## config.mk

```make
export PLATFORM = ihp-sg13g2
export DESIGN_NAME = dmem_arbiter_flat
export DESIGN_NICKNAME = d
export VERILOG_FILES = /design/src/rtl/dmem_arbiter_if.sv /design/src/rtl/dmem_arbiter.sv /design/src/flat_wrapper.sv
export SDC_FILE = /design/constraint.sdc
export NUM_CORES = 1
export LEC_CHECK = 0
export ABC_AREA = 1
export BUFFER_PORTS_ARGS = -buffer_cell sg13g2_buf_2
export CORE_ASPECT_RATIO = 1.1
export CORE_MARGIN = 20
export CORE_UTILIZATION = 34
export CTS_BUF_LIST = sg13g2_buf_8
export DETAILED_ROUTE_END_ITERATION = 8
export MAX_ROUTING_LAYER = Metal4
export PLACE_DENSITY = 0.83
export SYNTH_ARGS = -nofsm -noshare
export SYNTH_HDL_FRONTEND = slang
export SYNTH_SLANG_ARGS = --single-unit
```

## constraint.sdc

```tcl
create_clock -name clk -period 1.4 [get_ports clk]
set_clock_uncertainty 0.1 [all_clocks]
set_input_delay 0.14 -clock clk [delete_from_list [all_inputs] [get_ports clk]]
set_output_delay 0.14 -clock clk [all_outputs]
set_load 0.05 [all_outputs]
```

## src/rtl/dmem_arbiter_if.sv

```systemverilog
// -----------------------------------------------------------------------------
// dmem_arbiter_if
//   One requester's connection to the data-memory arbiter.
//   Parameter ADDR_W : word-address width of the data memory.
//   Signals
//     req    requester -> arbiter  access request; held with stable we/addr/wdata
//     we     requester -> arbiter  1 = write, 0 = read
//     addr   requester -> arbiter  byte address, word index = addr[ADDR_W+1:2]
//     wdata  requester -> arbiter  write data
//     gnt    arbiter -> requester  combinational grant, access taken at req&gnt edge
//     rvalid arbiter -> requester  registered, read data valid this cycle
//     rdata  arbiter -> requester  shared read-data bus, qualify with rvalid
//   Modports: master = requester side, slave = arbiter side.
// -----------------------------------------------------------------------------
interface dmem_arbiter_if #(
  parameter int ADDR_W = 7
);
  logic              req;
  logic              we;
  logic [ADDR_W+1:0] addr;
  logic [31:0]       wdata;
  logic              gnt;
  logic              rvalid;
  logic [31:0]       rdata;

  modport master (
    output req, we, addr, wdata,
    input  gnt, rvalid, rdata
  );

  modport slave (
    input  req, we, addr, wdata,
    output gnt, rvalid, rdata
  );
endinterface

```

## src/rtl/dmem_arbiter.sv

```systemverilog
// -----------------------------------------------------------------------------
// dmem_arbiter
//   Shares the single-port data memory between the core load/store path (port 0)
//   and the loader/debug port (port 1). One access per cycle, round-robin
//   ownership with a burst limit, read data returned one cycle after grant.
//
//   Parameters
//     ADDR_W     word-address width of the data memory (2**ADDR_W words)
//     MAX_BURST  max consecutive grants to the owner while the other port waits
//   Ports
//     clk          clock, all state on posedge
//     rst          synchronous reset, active-high
//     p0_if/p1_if  requester connections (dmem_arbiter_if.slave)
//     mem_en_o     memory access strobe (any grant this cycle)
//     mem_we_o     winner's write enable
//     mem_addr_o   winner's word index
//     mem_wdata_o  winner's write data
//     mem_rdata_i  memory read data, valid one cycle after a read access
//
//   Build option
//     DMEM_ARB_FIXED_PRIO_EN  defined: port 0 always wins on contention; owner and
//                             burst count are still tracked but do not steer.
// -----------------------------------------------------------------------------
module dmem_arbiter #(
  parameter int ADDR_W    = 7,
  parameter int MAX_BURST = 4
) (
  input  logic              clk,
  input  logic              rst,
  dmem_arbiter_if.slave     p0_if,
  dmem_arbiter_if.slave     p1_if,
  output logic              mem_en_o,
  output logic              mem_we_o,
  output logic [ADDR_W-1:0] mem_addr_o,
  output logic [31:0]       mem_wdata_o,
  input  logic [31:0]       mem_rdata_i
);

  // Counter only has to reach MAX_BURST, where it saturates.
  localparam int CNT_W = (MAX_BURST < 2) ? 1 : $clog2(MAX_BURST + 1);
  localparam logic [CNT_W-1:0] BURST_LIMIT = CNT_W'(MAX_BURST);
  localparam logic [CNT_W-1:0] CNT_ONE     = CNT_W'(1);
  localparam logic [CNT_W-1:0] CNT_ZERO    = CNT_W'(0);

  typedef enum logic [1:0] {
    OWN_NONE = 2'b00,
    OWN_P0   = 2'b01,
    OWN_P1   = 2'b10
  } owner_e;

  // Word index of a byte address; the two byte-lane bits are dropped.
  function automatic logic [ADDR_W-1:0] word_index(input logic [ADDR_W+1:0] byte_addr);
    return byte_addr[ADDR_W+1:2];
  endfunction

  // Ownership state corresponding to a winning port select.
  function automatic owner_e owner_of(input logic sel);
    owner_e own;
    if (sel) begin
      own = OWN_P1;
    end else begin
      own = OWN_P0;
    end
    return own;
  endfunction

  owner_e           owner_q, owner_d;
  logic [CNT_W-1:0] cnt_q, cnt_d;
  logic             last_q, last_d;     // 0 = P0 granted most recently, 1 = P1
  logic             rvalid0_q, rvalid0_d;
  logic             rvalid1_q, rvalid1_d;

  logic   win_valid_s;
  logic   win_sel_s;                    // 0 = port 0 wins, 1 = port 1 wins
  owner_e win_owner_s;
  logic   gnt0_s;
  logic   gnt1_s;
  logic   addr_lsb_unused_s;

  assign addr_lsb_unused_s = ^{p0_if.addr[1:0], p1_if.addr[1:0]};

  // Winner selection for this cycle.
  always_comb begin
    win_valid_s = 1'b0;
    win_sel_s   = 1'b0;
    if (p0_if.req && p1_if.req) begin
      win_valid_s = 1'b1;
`ifdef DMEM_ARB_FIXED_PRIO_EN
      win_sel_s = 1'b0;
`else
      // Owner keeps the memory until its tenure hits the burst limit; with no
      // owner the port that did not go last wins the tie.
      case (owner_q)
        OWN_P0:  win_sel_s = (cnt_q >= BURST_LIMIT) ? 1'b1 : 1'b0;
        OWN_P1:  win_sel_s = (cnt_q >= BURST_LIMIT) ? 1'b0 : 1'b1;
        default: win_sel_s = ~last_q;
      endcase
`endif
    end else if (p0_if.req) begin
      win_valid_s = 1'b1;
      win_sel_s   = 1'b0;
    end else if (p1_if.req) begin
      win_valid_s = 1'b1;
      win_sel_s   = 1'b1;
    end else begin
      win_valid_s = 1'b0;
      win_sel_s   = 1'b0;
    end
  end

  assign win_owner_s = owner_of(win_sel_s);
  assign gnt0_s      = win_valid_s & ~win_sel_s;
  assign gnt1_s      = win_valid_s &  win_sel_s;

  assign p0_if.gnt    = gnt0_s;
  assign p1_if.gnt    = gnt1_s;
  assign p0_if.rvalid = rvalid0_q;
  assign p1_if.rvalid = rvalid1_q;
  assign p0_if.rdata  = mem_rdata_i;
  assign p1_if.rdata  = mem_rdata_i;

  // Memory port mux: winner's access, all zero when nobody is granted.
  always_comb begin
    mem_en_o    = win_valid_s;
    mem_we_o    = 1'b0;
    mem_addr_o  = {ADDR_W{1'b0}};
    mem_wdata_o = 32'h0000_0000;
    if (win_valid_s) begin
      if (win_sel_s) begin
        mem_we_o    = p1_if.we;
        mem_addr_o  = word_index(p1_if.addr);
        mem_wdata_o = p1_if.wdata;
      end else begin
        mem_we_o    = p0_if.we;
        mem_addr_o  = word_index(p0_if.addr);
        mem_wdata_o = p0_if.wdata;
      end
    end else begin
      mem_we_o    = 1'b0;
      mem_addr_o  = {ADDR_W{1'b0}};
      mem_wdata_o = 32'h0000_0000;
    end
  end

  // Ownership / burst bookkeeping and read-return flags for the next cycle.
  always_comb begin
    owner_d   = owner_q;
    cnt_d     = cnt_q;
    last_d    = last_q;
    rvalid0_d = gnt0_s & ~p0_if.we;
    rvalid1_d = gnt1_s & ~p1_if.we;
    if (!win_valid_s) begin
      // Idle cycle ends the tenure; last is kept for the next tie-break.
      owner_d = OWN_NONE;
      cnt_d   = CNT_ZERO;
    end else if (win_owner_s == owner_q) begin
      if (cnt_q >= BURST_LIMIT) begin
        cnt_d = BURST_LIMIT;
      end else begin
        cnt_d = cnt_q + CNT_ONE;
      end
    end else begin
      owner_d = win_owner_s;
      cnt_d   = CNT_ONE;
      last_d  = win_sel_s;
    end
  end

  // State registers; reset also drops any read return in flight.
  always_ff @(posedge clk) begin
    if (rst) begin
      owner_q   <= OWN_NONE;
      cnt_q     <= CNT_ZERO;
      last_q    <= 1'b1;
      rvalid0_q <= 1'b0;
      rvalid1_q <= 1'b0;
    end else begin
      owner_q   <= owner_d;
      cnt_q     <= cnt_d;
      last_q    <= last_d;
      rvalid0_q <= rvalid0_d;
      rvalid1_q <= rvalid1_d;
    end
  end

endmodule

```

## src/flat_wrapper.sv

```systemverilog
// flat-port wrapper written by rule: the top's interface ports become plain ports
module dmem_arbiter_flat 
#(
  parameter int ADDR_W    = 7,
  parameter int MAX_BURST = 4
)
  (clk, rst, mem_en_o, mem_we_o, mem_addr_o, mem_wdata_o, mem_rdata_i, p0_if_req, p0_if_we, p0_if_addr, p0_if_wdata, p0_if_gnt, p0_if_rvalid, p0_if_rdata, p1_if_req, p1_if_we, p1_if_addr, p1_if_wdata, p1_if_gnt, p1_if_rvalid, p1_if_rdata);
  dmem_arbiter_if #(.ADDR_W(ADDR_W)) p0_if_i ();
  dmem_arbiter_if #(.ADDR_W(ADDR_W)) p1_if_i ();
  input  logic clk;
  input  logic rst;
  output logic mem_en_o;
  output logic mem_we_o;
  output logic [ADDR_W-1:0] mem_addr_o;
  output logic [31:0] mem_wdata_o;
  input  logic [31:0] mem_rdata_i;
  input wire logic [$bits(p0_if_i.req)-1:0] p0_if_req;
  input wire logic [$bits(p0_if_i.we)-1:0] p0_if_we;
  input wire logic [$bits(p0_if_i.addr)-1:0] p0_if_addr;
  input wire logic [$bits(p0_if_i.wdata)-1:0] p0_if_wdata;
  output wire logic [$bits(p0_if_i.gnt)-1:0] p0_if_gnt;
  output wire logic [$bits(p0_if_i.rvalid)-1:0] p0_if_rvalid;
  output wire logic [$bits(p0_if_i.rdata)-1:0] p0_if_rdata;
  input wire logic [$bits(p1_if_i.req)-1:0] p1_if_req;
  input wire logic [$bits(p1_if_i.we)-1:0] p1_if_we;
  input wire logic [$bits(p1_if_i.addr)-1:0] p1_if_addr;
  input wire logic [$bits(p1_if_i.wdata)-1:0] p1_if_wdata;
  output wire logic [$bits(p1_if_i.gnt)-1:0] p1_if_gnt;
  output wire logic [$bits(p1_if_i.rvalid)-1:0] p1_if_rvalid;
  output wire logic [$bits(p1_if_i.rdata)-1:0] p1_if_rdata;
  assign p0_if_i.req = p0_if_req;
  assign p0_if_i.we = p0_if_we;
  assign p0_if_i.addr = p0_if_addr;
  assign p0_if_i.wdata = p0_if_wdata;
  assign p0_if_gnt = p0_if_i.gnt;
  assign p0_if_rvalid = p0_if_i.rvalid;
  assign p0_if_rdata = p0_if_i.rdata;
  assign p1_if_i.req = p1_if_req;
  assign p1_if_i.we = p1_if_we;
  assign p1_if_i.addr = p1_if_addr;
  assign p1_if_i.wdata = p1_if_wdata;
  assign p1_if_gnt = p1_if_i.gnt;
  assign p1_if_rvalid = p1_if_i.rvalid;
  assign p1_if_rdata = p1_if_i.rdata;
  dmem_arbiter #(.ADDR_W(ADDR_W), .MAX_BURST(MAX_BURST)) u_core (.clk(clk), .rst(rst), .p0_if(p0_if_i), .p1_if(p1_if_i), .mem_en_o(mem_en_o), .mem_we_o(mem_we_o), .mem_addr_o(mem_addr_o), .mem_wdata_o(mem_wdata_o), .mem_rdata_i(mem_rdata_i));
endmodule
```

### Yosys cells after proc, flatten, opt, wreduce, memory -nomap -nowiden

Index checks and enable logic that the tools add are counted.

* $add $sub $neg: 1
* order comparisons: 1
* equality and inequality tests: 3
* mux-type cells: 17
* bitwise logic cells: 10
* reductions and logical operators: 5

Operators by type and width (number)
* $mux W32: 2
* $mux W7: 2
* $mux W1: 10
* $not A1 Y1: 6
* $and A1 B1 Y1: 4
* $reduce_or A4 Y1: 1
* $add A3 B1 Y3 const B: 1
* $ge A3 B3 Y1 const B: 1
* $mux W3: 1
* $reduce_or A3 Y1: 1
* $eq A2 B1 Y1 const B: 1
* $eq A2 B2 Y1: 1
* $eq A2 B2 Y1 const B: 1
* $mux W2: 1
* $pmux W1 S2: 1
* $reduce_and A2 Y1: 1
* $reduce_or A2 Y1: 1
* $logic_and A1 B1 Y1: 1

* register bits after elaboration: 8
* bits of input ports: 120
* output and inout bits: 109
* word-level logic and storage cells: 44

### Logic depth before layout (Yosys ltp)

* depth in word-level cells: 8
* gate-level depth with buffers: 13
* mapped depth without buffers: 11

### Worst setup path after synthesis

OpenSTA, ideal clock, no wires.

* path kind: flip-flop to output port
* from: register u_core.owner_q[1]
* to: output mem_addr_o[0]
* arrival time: 1117 ps
* required time: 1160 ps
* setup slack: 43 ps
* cell stages (with the launch flop): 9
* path buffers: 2
* cell sequence: dfrbpq_1 inv_2 nand2_1 nand3b_1 nand2_2 nand2_2 buf_8 buf_1 o21ai_1

* longest elaborated chain between the ends: 5
* elaborated cells between the ends (all ways): 6
* those cells by class: eq/ne: 2; mux: 4

Ends and longest elaborated chain
* start, declared: line dmem_arbiter.sv:67 `owner_e owner_q, owner_d;`
* start signal, assigned: line dmem_arbiter.sv:178 `owner_q <= owner_d;`
* $eq A2 B2 Y1 / $eq A2 B1 Y1 (equally long branches): line dmem_arbiter.sv:93 `case (owner_q)`
* $pmux W1 S2 (*): line dmem_arbiter.sv:93
* $mux W1 (*): line dmem_arbiter.sv:86 `if (p0_if.req && p1_if.req) begin`
* $mux W7 (*): line dmem_arbiter.sv:129 `if (win_sel_s) begin`
* $mux W7 (*): line dmem_arbiter.sv:128 `if (win_valid_s) begin`
* end, declared: line flat_wrapper.sv:14 `output logic [ADDR_W-1:0] mem_addr_o;`

Mark *: on every way between the ends. The rest lies on a longest branch, timed or not.

### Worst setup path in the final report

* from: register u_core.owner_q[1]
* to: output mem_wdata_o[13]

* longest elaborated chain between the ends: 5
* elaborated cells between the ends (all ways): 6
* those cells by class: eq/ne: 2; mux: 4

Ends and longest elaborated chain
* $eq A2 B2 Y1 / $eq A2 B1 Y1 (equally long branches): line dmem_arbiter.sv:93
* $pmux W1 S2 (*): line dmem_arbiter.sv:93
* $mux W1 (*): line dmem_arbiter.sv:86
* $mux W32 (*): line dmem_arbiter.sv:129
* $mux W32 (*): line dmem_arbiter.sv:128
* end, declared: line flat_wrapper.sv:15 `output logic [31:0] mem_wdata_o;`

Marked as above.

==> results.py <==
metrics = {
    "timing": {
        "max_slew.worst_pin.slew_ns": 0.119,
        "slew_headroom": 0.952,
        "rsz0062_at_grt": "yes",
        "finalWorstSetupSlack_ns": -0.0533,
        "whs_ns": 0.0465,
        "final-setup-viol-count": 39,
        "fin_tns_setup_ns": -0.750,
        "min_period_ns": 1.45,
        "drv_fanout": 0,
        "min_period_over_period": 1.04,
        "hold_viol": 0,
        "slew_viol_final": 0,
        "timing.fmax_mhz": 688,
    },
    "global_routing": {
        "grt_antenna_before_repair": 0,
        "first_global_vias": 1553,
        "grt_max_degree": 9,
        "grt_overflow": 0,
        "grt.metal4_usage": 0.00620,
        "grt_pass1_wl_um": 11200,
        "grtUsagemetal2": 0.178,
        "metal3_usage": 0.0975,
        "track_usage": 0.0941,
        "grt-busiest-layer": "Metal2",
    },
    "clocking": {
        "cts_tree": "done",
        "clk_latency_ns": 0.12,
        "numCtsBuffers": 3,
        "root_buffer": "buf_8",
        "postCtsHoldBufs": 0,
        "clk_path_buf_depth": 2,
        "path_clk_slew_ns": 0.02,
        "cts.sinks": 8,
        "h-tree-depth": 1,
    },
    "placed_design": {
        "place_area_mm2": 0.00315,
        "gp_congestion": 0.738,
        "dp_slack_ns": -0.0456,
        "hpwlAfterDp_um": 6830,
        "portBuffers": 128,
    },
    "drt": {
        "post_drt_wl_per_cell_um": 24.5,
        "drt_iter0_drc": 73,
        "viasPerCell": 4.57,
        "postRouteAntennaNets": 0,
        "firstDrtPassIters": 4,
        "via_count": 1500,
        "routed_wirelength_um": 8020,
        "drcViolationCount": 0,
    },
    "pwr": {
        "peakVddDrop_uv": 4010,
        "power.density_mw_per_mm2": 343,
        "p_leak_nw": 222,
    },
    "setup_path": {
        "cp.required_ns": 1.16,
        "rrSetupSlack_ns": 0.21,
        "r2r_end": "u_core.p0_if.rvalid$_SDFF_PP0_",
        "path_buf_inv": 5,
        "r2r_start": "u_core.owner_q[1]$_SDFFE_PP0N_",
        "reg2reg_depth": 12,
        "worstSetupPathType": "reg -> out",
        "worst_path_max_delay_cell": "dfrbpq_2",
        "critPathMaxFanout": 8,
        "cp-end-kind": "output port",
        "crit_family": "buffers and inverters",
        "crit_top_cell": "nand2_2",
        "slowest_delay_ns": 0.20,
        "worstPathCellList": "inv_2, nand3_1, nand2_2, nor2b_2, nand2_2, nand2_2, inv_4, nor2b_2, buf_8, buf_16, nand2_2, o21ai_1, buf_4",
        "startpoint_type": "flip-flop",
        "cp_data_arrival_time_ns": 1.21,
    },
    "outcome": {
        "status": "finished with violations",
        "violations": "negative setup slack",
    },
    "min_path": {
        "holdCritPathClass": "in -> reg",
        "hold_path_startpoint": "p1_if_we",
        "hold_end": "u_core.p1_if.rvalid$_SDFF_PP0_",
        "hold-path-cell-count": 2,
    },
    "final_layout": {
        "area_growth_pct": 50.8,
        "antenna_cells": 0,
        "drive_gt1_frac": 0.607,
        "nets": 450,
        "post-route-util": 0.555,
        "final_cell_area_mm2": 0.00372,
    },
    "logic_synthesis": {
        "ys_warn_count": 1,
        "postSynthCellCount": 242,
        "ys_ff_latch": 8,
        "synth_xor_area_frac": 0,
        "synth-compound-area-share": 0.167,
        "synthMuxAreaShare": 0,
        "synth_comb_area_leader": "buffers and inverters",
        "synth-simple-area-share": 0.266,
        "ys_seq_area_frac": 0.159,
        "synth.avg_cell_area_um2": 10.2,
        "ys_types": 19,
        "synth.cell_area_mm2": 0.00247,
    },
    "floorplanning": {
        "nWellTaps": 0,
        "rows": 22,
        "start_util": 0.368,
        "die_h_um": 129,
        "fp.dieArea_mm2": 0.0157,
        "die_x_um": 121,
        "ios": 229,
        "core-area_mm2": 0.00671,
    },
    "job": {
        "cap_violations": 0,
    },
}
[final cells by class]
cell class | instances | area (um^2)
Clock buffer | 3 | 70.8
Fill cell | 401 | 2980
Inverter | 49 | 278
Multi-Input combinational cell | 110 | 1070
Sequential cell | 8 | 397
Tie cell | 8 | 58.1
Timing Repair Buffer | 150 | 1850
[kinds of logic after synthesis]
family | count (synthesis)
buf+inv | 123
simple gates | 65
compound gates | 45
flops | 8
other cells | 1
[Yosys cell counts (all sizes together)]
master  number  share of area
a21o         1         0.0051
o21ai       41           0.15
nor3         2         0.0074
tiehi        1         0.0029
a21oi        3          0.011
nor2b        3          0.014
nand2       51           0.21
dfrbpq       8           0.16
buf         74           0.29
inv         49           0.11
nor2         4          0.012
nand3        4          0.015
nand3b       1         0.0051
[placed cells by master (no fill, tap or decap), types with 2 or more instances in the layout]
cell,synthesis,layout
buf_2,0,90
inv_1,45,45
nand2_2,43,44
buf_4,0,42
o21ai_1,41,41
buf_8,2,9
tiehi,1,8
nand2_1,8,7
buf_1,68,7
buf_16,4,5
dfrbpq_1,8,5
nand3_1,4,4
nor2_1,4,4
inv_2,3,3
a21oi_1,3,3
dfrbpq_2,0,3
nor2b_2,2,2
nor3_1,2,2
[metal layers]
metal / routed length [um] / vias to the layer above
Metal1: - / 830
Metal5: 0 / -
Metal4: 254 / 0
Metal3: 3230 / 44
Metal2: 4540 / 626
[state kept, by name (all words and copies together) (netlist names)]
signal,count
u_core.p0_if.rvalid,1
u_core.p1_if.rvalid,1
u_core.last_q,1
u_core.cnt_q,3
u_core.owner_q,2
[metrics by stage]
| stage | instances | total power, W |
|---|---|---|
| floorplan | 249 | 0.000937 |
| global route | 328 | 0.00134 |
| CTS | 327 | 0.00126 |
| finish | 328 | 0.00128 |
| detailed placement | 319 | 0.000933 |
| global placement | 319 | 0.000923 |
[timing repair]
action	4_1_cts	5_1_grt
resized for setup	57	6
setup buffers	5	1
setup endpoints to repair	37	41
[worst max path at each step]
stage / startpoint / end / slack, ns / cells past startpoint
finish: u_core.owner_q[1]$_SDFFE_PP0N_ / mem_wdata_o[13] / -0.05 / 13
global route: u_core.owner_q[1]$_SDFFE_PP0N_ / mem_wdata_o[3] / -0.15 / 13
CTS: u_core.owner_q[1]$_SDFFE_PP0N_ / mem_wdata_o[22] / -0.03 / 13
detailed placement: u_core.owner_q[1]$_SDFFE_PP0N_ / mem_wdata_o[4] / -0.05 / 9
global placement: u_core.owner_q[1]$_SDFFE_PP0N_ / mem_addr_o[5] / -0.02 / 9
floorplan: u_core.owner_q[1]$_SDFFE_PP0N_ / mem_addr_o[0] / 0.04 / 8
[power by group]
part	internal, W	total, W	switching, W
Clock	0.000157	0.000217	0.0000600
Sequential	0.000324	0.000329	0.00000475
Combinational	0.000319	0.000730	0.000412
Total	0.000800	0.00128	0.000476
(Power assumes the default switching activity.)
